$ cat src/rtl/mdr_pkg.sv
// Shared types and helpers for the memory data register: access-size and FSM encodings,
// lane alignment of the byte offset and byte-enable generation (sized for up to 8 lanes).
package mdr_pkg;

    typedef enum logic [1:0] {
        SZ_BYTE = 2'b00,
        SZ_HALF = 2'b01,
        SZ_WORD = 2'b10,
        SZ_FULL = 2'b11
    } mdr_size_e;

    typedef enum logic [1:0] {
        ST_IDLE = 2'b00,
        ST_RD   = 2'b01,
        ST_WR   = 2'b10,
        ST_DONE = 2'b11
    } mdr_state_e;

    localparam int unsigned MAX_LANES = 8;
    localparam int unsigned CNT_W     = 8;

    // Bytes touched by an access; SZ_FULL and oversize requests collapse to the bus width.
    function automatic logic [3:0] size_bytes(input mdr_size_e sz, input logic [3:0] lanes);
        logic [3:0] n;
        case (sz)
            SZ_BYTE: n = 4'd1;
            SZ_HALF: n = 4'd2;
            SZ_WORD: n = 4'd4;
            default: n = 4'd8;
        endcase
        if (n > lanes) begin
            n = lanes;
        end
        return n;
    endfunction

    function automatic logic [2:0] align_off(input mdr_size_e sz, input logic [2:0] off,
                                             input logic [3:0] lanes);
        logic [3:0] n;
        n = size_bytes(sz, lanes);
        return off & ~(n[2:0] - 3'd1) & (lanes[2:0] - 3'd1);
    endfunction

    // An 8-byte access wraps the shifted one to zero, so the decrement yields all ones.
    function automatic logic [MAX_LANES-1:0] be_gen(input mdr_size_e sz, input logic [2:0] off,
                                                    input logic [3:0] lanes);
        logic [3:0]           n;
        logic [MAX_LANES-1:0] m;
        n = size_bytes(sz, lanes);
        m = (8'd1 << n) - 8'd1;
        return m << align_off(sz, off, lanes);
    endfunction

endpackage

$ cat src/rtl/mdr_lane_align.sv
// Read-lane extraction: shifts the addressed sub-word of the memory data down to bit 0
// and sign- or zero-extends it to the full width. Purely combinational.
module mdr_lane_align
    import mdr_pkg::*;
#(
    parameter  int WIDTH = 32,
    localparam int LANES = WIDTH / 8,
    localparam int AW    = $clog2(LANES)
) (
    input  logic [WIDTH-1:0] rdata_i,
    input  logic [1:0]       size_i,
    input  logic [AW-1:0]    off_i,
    input  logic             sext_i,
    output logic [WIDTH-1:0] ext_o
);

    logic [2:0]       aoff;
    logic [WIDTH-1:0] sh;

    assign aoff = align_off(mdr_size_e'(size_i), 3'(off_i), 4'(LANES));
    assign sh   = rdata_i >> {aoff, 3'b000};

    always_comb begin
        ext_o = sh;
        case (mdr_size_e'(size_i))
            SZ_BYTE: begin
                for (int i = 8; i < WIDTH; i++) begin
                    ext_o[i] = sext_i & sh[7];
                end
            end
            SZ_HALF: begin
                for (int i = 16; i < WIDTH; i++) begin
                    ext_o[i] = sext_i & sh[15];
                end
            end
            SZ_WORD: begin
                for (int i = 32; i < WIDTH; i++) begin
                    ext_o[i] = sext_i & sh[31];
                end
            end
            default: ext_o = sh;
        endcase
    end

endmodule

$ cat src/rtl/mdr_handshake.sv
// Memory data register with req/ack handshake: bus load in IDLE, aligned reads with extension,
// lane-replicated writes, and a timeout that always returns the FSM to IDLE via DONE.
module mdr_handshake
    import mdr_pkg::*;
#(
    parameter  int WIDTH   = 32,
    localparam int LANES   = WIDTH / 8,
    localparam int AW      = $clog2(LANES),
    parameter  int TIMEOUT = 15
) (
    input  logic             clk,
    input  logic             clr,
    input  logic             mdr_in,
    input  logic [WIDTH-1:0] bus_mux_out,
    input  logic             rd_start,
    input  logic             wr_start,
    input  logic [1:0]       size,
    input  logic             sign_ext,
    input  logic [AW-1:0]    addr_lo,
    input  logic [WIDTH-1:0] mem_rdata,
    input  logic             mem_ack,
    output logic             mem_req,
    output logic             mem_we,
    output logic [WIDTH-1:0] mem_wdata,
    output logic [LANES-1:0] mem_be,
    output logic [WIDTH-1:0] q,
    output logic             busy,
    output logic             done,
    output logic             err
);

    mdr_state_e       state_q, state_d;
    logic [WIDTH-1:0] q_q, q_d;
    logic [1:0]       size_q, size_d;
    logic             sext_q, sext_d;
    logic [AW-1:0]    off_q, off_d;
    logic [CNT_W-1:0] cnt_q, cnt_d;
    logic             to_q, to_d;

    logic [WIDTH-1:0]     rd_ext;
    logic [WIDTH-1:0]     wdata_rep;
    logic [MAX_LANES-1:0] be_w;
    logic [CNT_W-1:0]     cnt_inc;
    logic                 timeout_hit;
    logic                 active;

    mdr_lane_align #(.WIDTH(WIDTH)) u_align (
        .rdata_i (mem_rdata),
        .size_i  (size_q),
        .off_i   (off_q),
        .sext_i  (sext_q),
        .ext_o   (rd_ext)
    );

    always_ff @(posedge clk or negedge clr) begin
        if (!clr) begin
            state_q <= ST_IDLE;
            q_q     <= '0;
            size_q  <= 2'b00;
            sext_q  <= 1'b0;
            off_q   <= '0;
            cnt_q   <= '0;
            to_q    <= 1'b0;
        end else begin
            state_q <= state_d;
            q_q     <= q_d;
            size_q  <= size_d;
            sext_q  <= sext_d;
            off_q   <= off_d;
            cnt_q   <= cnt_d;
            to_q    <= to_d;
        end
    end

    assign cnt_inc     = cnt_q + 1'b1;
    assign timeout_hit = (cnt_inc == CNT_W'(TIMEOUT));

    always_comb begin
        state_d = state_q;
        q_d     = q_q;
        size_d  = size_q;
        sext_d  = sext_q;
        off_d   = off_q;
        cnt_d   = cnt_q;
        to_d    = to_q;
        case (state_q)
            ST_IDLE: begin
                to_d = 1'b0;
                if (mdr_in) begin
                    q_d = bus_mux_out;
                end
                if (rd_start || wr_start) begin
                    state_d = rd_start ? ST_RD : ST_WR;
                    size_d  = size;
                    sext_d  = sign_ext;
                    off_d   = addr_lo;
                    cnt_d   = '0;
                end
            end
            ST_RD, ST_WR: begin
                // An ack on the final counted cycle still completes the transfer.
                if (mem_ack) begin
                    if (state_q == ST_RD) begin
                        q_d = rd_ext;
                    end
                    state_d = ST_DONE;
                end else if (timeout_hit) begin
                    cnt_d   = cnt_inc;
                    to_d    = 1'b1;
                    state_d = ST_DONE;
                end else begin
                    cnt_d = cnt_inc;
                end
            end
            default: begin
                state_d = ST_IDLE;
            end
        endcase
    end

    always_comb begin
        wdata_rep = q_q;
        case (mdr_size_e'(size_q))
            SZ_BYTE: wdata_rep = {LANES{q_q[7:0]}};
            SZ_HALF: wdata_rep = {(LANES/2){q_q[15:0]}};
            SZ_WORD: wdata_rep = {(LANES/4){q_q[31:0]}};
            default: wdata_rep = q_q;
        endcase
    end

    assign be_w = be_gen(mdr_size_e'(size_q), 3'(off_q), 4'(LANES));

    // Request-side outputs decode straight from the state flops so reset drops them at once.
    assign active    = (state_q == ST_RD) || (state_q == ST_WR);
    assign mem_req   = active;
    assign busy      = active;
    assign mem_we    = (state_q == ST_WR);
    assign mem_be    = active ? be_w[LANES-1:0] : '0;
    assign mem_wdata = (state_q == ST_WR) ? wdata_rep : '0;
    assign q         = q_q;
    assign done      = (state_q == ST_DONE);
    assign err       = (state_q == ST_DONE) && to_q;

endmodule

$ cat config.mk
export PLATFORM = asap7
export DESIGN_NAME = mdr_handshake
export DESIGN_NICKNAME = d
export VERILOG_FILES = /design/src/rtl/mdr_pkg.sv /design/src/rtl/mdr_lane_align.sv /design/src/rtl/mdr_handshake.sv
export SDC_FILE = /design/constraint.sdc
export NUM_CORES = 1
export LEC_CHECK = 0
export ABC_AREA = 1
export BUFFER_PORTS_ARGS = -buffer_cell BUFx4_ASAP7_75t_R
export CAP_MARGIN = 20
export CORE_MARGIN = 1
export CORE_UTILIZATION = 53
export CORNER = TC
export CTS_BUF_LIST = BUFx2_ASAP7_75t_R
export CTS_CLUSTER_SIZE = 28
export DETAILED_ROUTE_END_ITERATION = 8
export PLACE_DENSITY = 0.82
export SKIP_LAST_GASP = 1
export SYNTH_ARGS = -nofsm -noshare
export SYNTH_HDL_FRONTEND = slang
export SYNTH_SLANG_ARGS = --single-unit
export TNS_END_PERCENT = 5
$ cat constraint.sdc
# times in ps, capacitances in fF
create_clock -name clk -period 630 [get_ports clk]
set_input_delay 126 -clock clk [delete_from_list [all_inputs] [get_ports clk]]
set_output_delay 126 -clock clk [all_outputs]
set_load 2 [all_outputs]
* Word level (Yosys, flattened, before mapping)
Index checks and enable logic that the tools add are counted.
W data, S select, Z words.
** Word-level totals
- Bits in registers :: 48
- Bits of input ports :: 75
- Output and inout bits :: 73
- Logic and storage cells :: 65
** Operators by class
- Add/sub/neg operators :: 3
- $lt $le $gt $ge :: 1
- Equality and inequality tests :: 13
- Shift-type cells :: 3
- Multiplexer cells :: 22
- Bitwise gates (word level) :: 4
- Reductions and logical operators :: 12
** Operators with widths (count)
- $mux W32 :: 4
- $pmux W32 S2 :: 2
- $pmux W16 S2 :: 1
- $shr A32 B5 Y32 :: 1
- $mux W8 :: 3
- $pmux W8 S2 :: 1
- $ne A2 B2 Y1 const B :: 6
- $pmux W4 S3 :: 1
- $add A8 B1 Y8 const B :: 1
- $eq A8 B4 Y1 const B :: 1
- $mux W2 :: 4
- $mux W4 :: 2
- $shl A1 B4 Y8 const A :: 1
- $shl A8 B2 Y4 :: 1
- $sub A8 B1 Y8 const B :: 1
- $eq A2 B2 Y1 const B :: 3
- $reduce_and A3 Y1 :: 2
- $eq A2 B1 Y1 const B :: 2
- $gt A4 B3 Y1 const B :: 1
- $logic_not A2 Y1 :: 2
- $pmux W2 S2 :: 1
- $reduce_and A2 Y1 :: 2
- $reduce_and A4 Y1 :: 1
- $ne A3 B3 Y1 const B :: 1
- other kinds (10) :: 13

* Longest topological paths before layout
Gate-level depths: netlist (run 1).
- Depth in word-level cells :: 13
- Gate-level depth with buffers :: 10
- Gate-level depth less buffers :: 9

* Modules after synthesis
Synthesis (run 1) repeated with hierarchy kept, for this count alone.
** Second synthesis, totals
- Cells, all modules :: 531
- Area total of the unflattened synthesis :: 62.898 um^2
** By module, submodules not included
- mdr_handshake :: times used 1, cells an instance 381, area an instance 47.414 um^2, sequential area each 18.196 um^2
- mdr_lane_align :: times used 1, cells an instance 150, area an instance 15.484 um^2, sequential area each 0.000 um^2

* Worst setup path after synthesis (run 1)
Ideal clock, no wire load.
- Path type :: register -> output
- Start :: reg state_q[1]
- End :: out mem_be[3]
- Arrival time :: 256.3 ps
- Data required time :: 504.0 ps
- Slack :: 247.7 ps
- Cell stages (with the launch flop) :: 7
- Buffers on the path :: 1
- Cells stage by stage :: DFFASRHQNx1 -> INVx2 -> NAND2x2 -> NAND2x2 -> BUFx2 -> OA21x2 -> OA21x2
** Between the ends
- Word-level cells in the longest chain between the ends :: 3
- Elaborated cells between the ends (all ways) :: 4
- Classes of those cells :: eq/ne: 2; mux: 1; reduce/logical: 1
** Ends and longest elaborated chain
- from (decl) :: RTL line mdr_handshake.sv:32 : mdr_state_e state_q, state_d;
- from (signal assigned) :: RTL line mdr_handshake.sv:65 : state_q <= state_d;
- $eq A2 B1 Y1 / $eq A2 B2 Y1 (equally long branches) :: RTL line mdr_handshake.sv:134 : assign active = (state_q == ST_RD) || (state_q == ST_WR);
- $logic_or A1 B1 Y1 (*) :: RTL line mdr_handshake.sv:134
- $mux W4 (*) :: RTL line mdr_handshake.sv:138 : assign mem_be = active ? be_w[LANES-1:0] : '0;
- to (decl) :: RTL line mdr_handshake.sv:25 : output logic [LANES-1:0] mem_be,
Mark *: on every way between the ends. The rest lies on a longest branch, timed or not.

* Final worst setup path (run 1)
- Start :: reg size_q[1]
- End :: out mem_be[1]
** Between the ends
- Word-level cells in the longest chain between the ends :: 9
- Elaborated cells between the ends (all ways) :: 13
- Classes of those cells :: add/sub: 2; order compare: 1; eq/ne: 2; shift: 2; mux: 3; bitwise: 2; reduce/logical: 1
** Ends and longest elaborated chain
- from (decl) :: RTL line mdr_handshake.sv:34 : logic [1:0] size_q, size_d;
- from (signal assigned) :: RTL line mdr_handshake.sv:67 : size_q <= size_d;
- $eq A2 B2 Y1, or another cell as far along :: RTL line mdr_pkg.sv:25 : case (sz)
- $pmux W4 S3 (*) :: RTL line mdr_pkg.sv:25
- $gt A4 B3 Y1 :: RTL line mdr_pkg.sv:31 : if (n > lanes) begin
- $mux W4 (*) :: RTL line mdr_pkg.sv:31
- branches (longest 3 deep; another with $sub A8 B1 Y8)
- $shl A8 B2 Y4 (*) :: RTL line mdr_pkg.sv:51 : return m << align_off(sz, off, lanes);
- $mux W4 (*) :: RTL line mdr_handshake.sv:138
Every way passes the cells marked *.

==> impl_metrics.csv, run 1 <==
group,metric,value,unit
power,switching_share,50.4,%
logic_synthesis,synth-seq-cells,48,
layout,antenna_cells,0,
layout,drive_above_1_share,34.2,%
logic_synthesis,synth_top_area_share,28.9,%
power,max-vdd-ir-drop,9.22,mV
route,wl_per_cell,2.16,um
placement,io_buffers,147,
timing,max_freq,1790,MHz
timing,setup_tns,0,ps
floorplan,fp.dieW,12.9,um
power,sequentialPowerShare,19.3,%
placement,post-place-ws,150,ps
logic_synthesis,yosysMostFrequentCell,"AO21x1",
floorplan,dieArea,167,um^2
critical_path,end_kind,"primary output",
logic_synthesis,synth_comb_area_leader,"simple AND/OR/NAND/NOR gates",
global_route,grt_pass1_wl,2.63,mm
timing,slew_headroom,38.5,%
logic_synthesis,synth_simple_gate_area_share,31.2,%
placement,place_congestion,0.600,
route,drt_iter0_markers,173,
logic_synthesis,synth_area,63.0,um^2
run,maxCapViolations,0,
logic_synthesis,synthAdderAreaFrac,0,%
global_route,grt.total_usage,12.4,%
critical_path,arrival,433,ps
layout,stdcell_count,782,
power,p_int,474,uW
global_route,top_usage_layer,"M2",
power,pwr-share-comb,76.3,%
placement,post_dp_cell_area,80.5,um^2
worst_hold_path,hold_class,"reg2reg",
cts,cts_resized,0,
status,status,"finished, final reports clean",
layout,stdcell_area,81.1,um^2
placement,hpwl,1.38,mm
logic_synthesis,synth-compound-area-share,31.0,%
critical_path,critPathMaxFanout,30,
cts,cts.sinks,48,
cts,cts_setup_buffers,0,
logic_synthesis,syn_area_per_cell,0.120,um^2
power,pwr_density_cell,11800,nW/um^2
route,drtAntennaViolNets,0,
timing,clock_skew,7.47,ps
floorplan,row_count,40,
timing,hold_viol,0,
cts,path_clk_slew,46,ps
logic_synthesis,seq_area_frac_synth,28.9,%
logic_synthesis,synth_common_cells,"AO21x1 (62), INVx1 (57), NAND2x1 (54)",
route,drcViolationCount,0,
placement,dp.cells,774,
route,firstDrtPassIters,3,
global_route,grt_max_degree,49,
timing,period_minus_slack,559,ps
floorplan,initial_core_util,53.8,%
cts,cts_hold_buf,0,
cts,insertion_delay,61,ps
critical_path,worst-endpoint-required,504,ps
timing,fin_crit_sh,88.7,%
timing,setup_viol,0,
route,viasPerCell,7.04,
floorplan,die_y,12.9,um
timing,worst_slack,71.4,ps
layout,layout.nets,776,
floorplan,core,117,um^2
logic_synthesis,synthCells,526,
critical_path,worstSetupStartpointType,"flop",
global_route,gr-usage-m3,25.1,%
critical_path,critical_path_class,"reg2out",
logic_synthesis,yosysTopAreaCell,"DFFASRHQNx1",
timing,worst_pin_slew,197,ps
cts,tritoncts,"built",
global_route,grt_overflow,0,
logic_synthesis,synth_cell_types,30,
logic_synthesis,synth_warnings,1,
cts,htree_num_levels,2,
global_route,grtUsagem4,3.94,%
floorplan,io_pins,148,
route,vias,5505,
power,leakagePower,0.0636,uW
timing,slew_violations,0,
logic_synthesis,synthFlopType,"DFFASRHQNx1",
logic_synthesis,synthXorXnorAreaFrac,0,%
route,routed_wl,1.69,mm
global_route,grt_util_m2,28.7,%
power,p_clk_share,4.4,%
cts,cts_buffers,5,
power,p_switching,482,uW
logic_synthesis,ys_async_sr_fraction,100,%
cts,clockRootBuffer,"BUFx2",
timing,rsz0062_at_grt,"no",
cts,cts_buffer_depth,2,
logic_synthesis,netlist_top_cells_area,"DFFASRHQNx1 (29%), OAI21x1 (8.9%), AO21x1 (8.6%)",
layout,area_delta_synth_final,28.7,%
global_route,grt_pass1_vias,5012,
## final timing paths
check                                from         to  slack (ps)  cells after the start
worst max-delay path            size_q[1]  mem_be[1]          71                      6
worst min-delay path             cnt_q[3]   cnt_q[3]          56                      1
worst max register to register  size_q[1]      q[24]         157                      9
worst min register to register   cnt_q[3]   cnt_q[3]          56                      1
max in group asynchronous             clr       to_q         513                      1
min in group asynchronous             clr      q[26]          74                      1
## cell families (layout without fill, tap and decap cells)
logic type / Yosys count / after routing
buffers and inverters: 96 / 225
AND/OR/NAND/NOR: 196 / 196
flip-flops: 48 / 48
AO/OA/AOI/OAI: 185 / 185
other: 1 / 48
## worst max-delay path, cell delays in order (launching register included)
cell	delay, ps
DFFASRHQNx1	102
INVx1	17
BUFx3	43
NOR2x1	64
INVx2	54
OA211x2	58
BUFx4	29
## stage by stage
step / utilization (%) / hold slack [ps] / total power (uW)
finish: 69.2 / 56.2 / 956
global route: 69.2 / 59.3 / 994
CTS: 69.2 / 57.0 / 956
detailed placement: 68.7 / 59.5 / 916
global placement: 68.4 / 58.9 / 903
floorplan: - / 57.0 / 748
## routing by layer
| metal | routed length (um) | share of wire (%) |
|---|---|---|
| M2 | 559 | 33 |
| M3 | 828 | 49 |
| M4 | 235 | 14 |
| M5 | 68 | 4.0 |
| M6 | 0 | 0 |
| M7 | 0 | 0 |
## registers in the layout (all words and copies together) (netlist names)
signal	count
sext_q	1
off_q	2
state_q	2
to_q	1
cnt_q	8
size_q	2
q	32
## layout by cell type (no fill, tap or decap), drive strengths merged
| master | synthesis | layout |
|---|---|---|
| BUF | 33 | 159 |
| INV | 63 | 66 |
| AO21 | 62 | 62 |
| NAND2 | 57 | 57 |
| NOR2 | 53 | 53 |
| OAI21 | 48 | 48 |
| DFFASRHQN | 48 | 48 |
| TIEHI | 1 | 48 |
| AOI21 | 32 | 32 |
| OA21 | 30 | 30 |
| AND2 | 30 | 30 |
| NOR3 | 18 | 18 |
| AND3 | 17 | 17 |
| OR3 | 9 | 9 |
| NAND3 | 8 | 8 |
| OAI22 | 6 | 6 |
| OR2 | 3 | 3 |
| AO32 | 3 | 3 |
| AO22 | 2 | 2 |
| OA211 | 1 | 1 |
| AND4 | 1 | 1 |
| AOI22 | 1 | 1 |
## power groups by stage
stage / sequential (uW) / clock (uW) / combinational [uW]
floorplan: 179 / 0 / 569
finish: 185 / 42.0 / 729
detailed placement: 188 / 0 / 728
global placement: 187 / 0 / 716
CTS: 185 / 42.2 / 729
global route: 188 / 44.7 / 761
## cell type report
cell class,count,area [um^2]
Sequential cell,48,18.2
Fill cell,679,36.1
Clock inverter,3,0.233
Tie cell,48,2.10
Inverter,63,2.86
Timing Repair Buffer,154,15.8
Clock buffer,5,0.365
Multi-Input combinational cell,381,39.2
Tap cell,80,2.33
Power figures use the tool's default switching activity.
==> run 2: changes to the inputs <==
--- a/config.mk
+++ b/config.mk
@@ -8,7 +8,8 @@
 export ABC_AREA = 1
 export BUFFER_PORTS_ARGS = -buffer_cell BUFx4_ASAP7_75t_R
 export CAP_MARGIN = 20
-export CORE_MARGIN = 1
+export CORE_ASPECT_RATIO = 1.75
+export CORE_MARGIN = 1.5
 export CORE_UTILIZATION = 53
 export CORNER = TC
 export CTS_BUF_LIST = BUFx2_ASAP7_75t_R
==> impl_metrics.csv, run 2 (synthesis gave the netlist of run 1 again) <==
group,metric,value,unit
status,status,"finished, final reports clean",
timing,slew_headroom,37.2,%
layout,final_common_cell,"BUFx4",
floorplan,die_y,17.4,um
layout,nFillCells,665,
timing,fin_crit_sh,82.0,%
global_route,grt_pass1_vias,5253,
worst_hold_path,hold_class,"reg2reg",
critical_path,end_kind,"primary output",
layout,final_cell_mix,"BUFx4 (147), AO21x1 (62), INVx1 (57), NAND2x1 (54), NOR2x1 (49)",
floorplan,core,115,um^2
route,routed_wl,1.80,mm
timing,slew_violations,0,
cts,cts_buffer_depth,2,
placement,dp.cells,798,
global_route,grt_pass1_wl,2.74,mm
layout,layout.nets,776,
floorplan,dieArea,196,um^2
placement,place_congestion,0.550,
floorplan,io_pins,148,
floorplan,initial_core_util,54.7,%
placement,hpwl,1.52,mm
critical_path,critPathMaxFanout,25,
timing,hold_viol,0,
cts,cts_resized,0,
power,max-vdd-ir-drop,2.96,mV
critical_path,r2r_cells,9,
route,firstDrtPassIters,3,
power,pwr_density_cell,11700,nW/um^2
cts,tritoncts,"built",
cts,path_clk_slew,44,ps
run,maxCapViolations,0,
critical_path,critical_path_class,"reg2out",
layout,area_delta_synth_final,29.7,%
critical_path,setup.worst_path.start,"state_q[0]",
critical_path,arrival,391,ps
cts,htree_num_levels,2,
route,viasPerCell,6.77,
cts,cts_buffers,5,
critical_path,worstSetupStartpointType,"flop",
layout,drive_above_1_share,34.2,%
route,drcViolationCount,0,
timing,rsz0062_at_grt,"no",
timing,max_freq,1940,MHz
route,drtAntennaViolNets,0,
timing,period_minus_slack,517,ps
critical_path,worst-endpoint-required,504,ps
cts,cts.sinks,48,
critical_path,reg2reg_from,"size_q[1]",
floorplan,row_count,52,
timing,clock_skew,5.69,ps
cts,insertion_delay,58,ps
critical_path,rr_endpoint,"q[16]",
timing,worst_pin_slew,201,ps
global_route,grt_overflow,0,
global_route,grt_max_degree,49,
route,vias,5460,
layout,largest_reg_flops,32,
timing,setup_tns,0,ps
route,wl_per_cell,2.23,um
power,leakagePower,0.0634,uW
cts,cts_setup_buffers,0,
cts,cts_hold_buf,0,
critical_path,reg2reg_slack,176,ps
timing,setup_viol,0,
global_route,grt.total_usage,11.1,%
placement,io_buffers,147,
floorplan,fp.dieW,11.2,um
route,drt_iter0_markers,130,
layout,antenna_cells,0,
critical_path,crit_end,"mem_wdata[23]",
cts,clockRootBuffer,"BUFx2",
layout,stdcell_count,806,
## run 2: how the worst min path moves through the flow
| stage | startpoint | to | cells past startpoint |
|---|---|---|---|
| 6_report | cnt_q[3] | cnt_q[3] | 1 |
| 5_1_grt | cnt_q[3] | cnt_q[3] | 1 |
| 4_1_cts | cnt_q[3] | cnt_q[3] | 1 |
| 3_5_place_dp | cnt_q[3] | cnt_q[3] | 1 |
| 3_3_place_gp | cnt_q[3] | cnt_q[3] | 1 |
| 2_1_floorplan | cnt_q[3] | cnt_q[3] | 1 |
## run 2: layer usage
| metal | part of all wire, % | routed length, um | track usage [%] |
|---|---|---|---|
| M2 | 28 | 510 | 19.8 |
| M3 | 56 | 997 | 26.2 |
| M4 | 10 | 183 | 3.16 |
| M5 | 5.7 | 103 | 4.06 |
| M6 | 0 | 0 | 0 |
| M7 | 0 | 0 | 0 |
## run 2: stage by stage
step	hold slack [ps]	area [um^2]	setup WS, ps	power [uW]	utilization [%]
6_report	57.2	81.8	113	955	70.9
5_1_grt	60.9	81.8	99.8	990	70.9
4_1_cts	57.1	81.8	118	954	70.9
3_5_place_dp	60.0	81.2	184	916	70.4
3_3_place_gp	59.0	80.8	168	905	70.1
2_1_floorplan	57.0	65.1	248	748	-
## run 2: power by group
| part | total, uW | switching, uW | leakage [uW] | internal, uW |
|---|---|---|---|---|
| Sequential | 184 | 37.9 | 0.00813 | 146 |
| Clock | 40.5 | 29.8 | 0.000537 | 10.8 |
| Combinational | 731 | 413 | 0.0547 | 318 |
| Total | 955 | 480 | 0.0634 | 474 |
## run 2: critical path, cell delays in order, from the launching register on
cell         delay [ps]
DFFASRHQNx1          99
NAND2x2              57
INVx1                80
OA21x2               42
OA21x2               17
BUFx4                27
## run 2: final cells by class
| type | instances | area [um^2] | area share (%) |
|---|---|---|---|
| multi-input combinational | 381 | 39.2 | 48.0 |
| sequential | 48 | 18.2 | 22.3 |
| timing repair buffer | 154 | 15.8 | 19.3 |
| tap | 104 | 3.03 | 3.71 |
| inverter | 63 | 2.86 | 3.50 |
| tie | 48 | 2.10 | 2.57 |
| clock buffer | 6 | 0.437 | 0.535 |
| clock inverter | 2 | 0.131 | 0.161 |
==> run 3: changes to the inputs <==
==> constraint.sdc (replaced) <==
# times in ps, capacitances in fF
create_clock -name clk -period 540 [get_ports clk]
set_input_delay 108 -clock clk [delete_from_list [all_inputs] [get_ports clk]]
set_output_delay 108 -clock clk [all_outputs]
set_load 2 [all_outputs]
==> impl_metrics.csv, run 3 (synthesis gave the netlist of run 1 again) <==
group,metric,value,unit
status,status,"finished, final reports clean",
power,pwr_density_cell,13700,nW/um^2
floorplan,initial_core_util,54.7,%
route,drt_iter0_markers,81,
timing,rsz0062_at_grt,"no",
layout,drive_above_1_share,34.2,%
global_route,grt_overflow,0,
power,leakagePower,0.0632,uW
timing,max_freq,2020,MHz
timing,slew_violations,0,
critical_path,r2r_cells,7,
floorplan,dieArea,196,um^2
timing,worst_slack,44.1,ps
critical_path,arrival,388,ps
critical_path,end_kind,"primary output",
cts,insertion_delay,59,ps
route,wl_m4,184,um
global_route,grt.total_usage,11.3,%
cts,clockRootBuffer,"BUFx2",
layout,final_common_cell,"BUFx4",
critical_path,critPathSlowestCell,"DFFASRHQNx1",
timing,clock_skew,6.56,ps
global_route,grt_pass1_vias,5175,
critical_path,critical_path_class,"reg2out",
floorplan,fp.dieW,11.2,um
timing,setup_viol,0,
timing,hold_viol,0,
route,drcViolationCount,0,
worst_hold_path,hold_class,"in2async",
cts,cts_setup_buffers,0,
placement,io_buffers,147,
critical_path,path_buf_inv,2,
route,vias,5407,
cts,cts.sinks,48,
power,total_power,1120,uW
layout,antenna_cells,0,
layout,layout.nets,776,
critical_path,crit_family,"buffers and inverters",
route,viasPerCell,6.71,
cts,path_clk_slew,45,ps
cts,cts_hold_buf,0,
cts,cts_resized,0,
cts,tritoncts,"built",
layout,largest_reg_flops,32,
cts,cts_buffer_depth,2,
critical_path,rr_endpoint,"q[9]",
floorplan,core,115,um^2
timing,fin_crit_sh,91.8,%
timing,setup_tns,0,ps
cts,htree_num_levels,2,
route,wl_per_cell,2.25,um
route,m3_length,1.02,mm
critical_path,reg2reg_slack,123,ps
placement,post-place-ws,120,ps
critical_path,reg2reg_from,"state_q[0]",
critical_path,critPathMaxStageDelay,99,ps
floorplan,io_pins,148,
placement,place_congestion,0.562,
critical_path,cp_common_cell,"OA21x2",
timing,worst_pin_slew,200,ps
critical_path,cp_cell_sequence,"NAND2x2 > INVx1 > OA21x2 > OA21x2 > BUFx4",
critical_path,worstSetupStartpointType,"flop",
route,drtAntennaViolNets,0,
route,m2_length,509,um
timing,period_minus_slack,496,ps
layout,area_delta_synth_final,29.6,%
route,firstDrtPassIters,3,
global_route,grt_pass1_wl,2.77,mm
critical_path,critPathMaxFanout,25,
layout,final_cell_mix,"BUFx4 (147), AO21x1 (62), INVx1 (57), NAND2x1 (54), NOR2x1 (49)",
floorplan,die_y,17.4,um
run,maxCapViolations,0,
cts,cts_buffers,5,
timing,slew_headroom,37.5,%
floorplan,row_count,52,
power,max-vdd-ir-drop,3.41,mV
critical_path,worst-endpoint-required,432,ps
placement,hpwl,1.53,mm
global_route,grt_max_degree,49,
route,routed_wl,1.81,mm
[run 3: cell types whose count changed in the layout (fill, tap and decap cells not counted)]
cell,change
BUFx10,-1
BUFx6f,+1
[run 3: worst max path at each step]
stage | from | to | cells past startpoint
after detailed placement | state_q[0] | mem_wdata[23] | 5
after global routing | state_q[0] | mem_wdata[23] | 5
after global placement | size_q[1] | q[28] | 7
after floorplan | state_q[1] | mem_be[3] | 6
final | state_q[0] | mem_wdata[23] | 5
after CTS | state_q[0] | mem_wdata[23] | 5
[run 3: report_power, final]
| group | internal, uW | switching [uW] |
|---|---|---|
| clock network | 12.5 | 35.2 |
| logic | 370 | 483 |
| registers | 170 | 44.8 |
[run 3: final cells by class]
| type | count | area [um^2] |
|---|---|---|
| repair buffers | 154 | 15.7 |
| fillers | 686 | 33.5 |
| flip-flops and latches | 48 | 18.2 |
| well taps | 104 | 3.03 |
| clock buffers | 6 | 0.437 |
| tie cells | 48 | 2.10 |
| clock inverters | 2 | 0.131 |
| inverters | 63 | 2.86 |
| multi-input cells | 381 | 39.2 |
[run 3: worst register-to-register path, delay by kind of cell (launching register included)]
| family | cells | stage delay, ps |
|---|---|---|
| buffers and inverters | 1 | 69 |
| flip-flops | 1 | 99 |
| AO/OA/AOI/OAI | 3 | 104 |
| AND/OR/NAND/NOR | 3 | 125 |
[run 3: metal layers]
| layer | global-route usage [%] | vias to the layer above |
|---|---|---|
| M7 | 0 | - |
| M6 | 0 | 0 |
| M5 | 4.00 | 2 |
| M4 | 3.14 | 87 |
| M3 | 26.7 | 406 |
| M2 | 20.2 | 2875 |
| M1 | - | 2037 |
[run 3: through the flow]
stage	hold WS, ps	cells	util [%]	instance area, um^2
6_report	50.4	806	70.9	81.7
4_1_cts	57.8	806	70.9	81.7
5_1_grt	50.8	806	70.9	81.7
3_5_place_dp	60.2	798	70.4	81.1
2_1_floorplan	57.0	573	-	65.1
3_3_place_gp	59.0	796	70.1	80.8
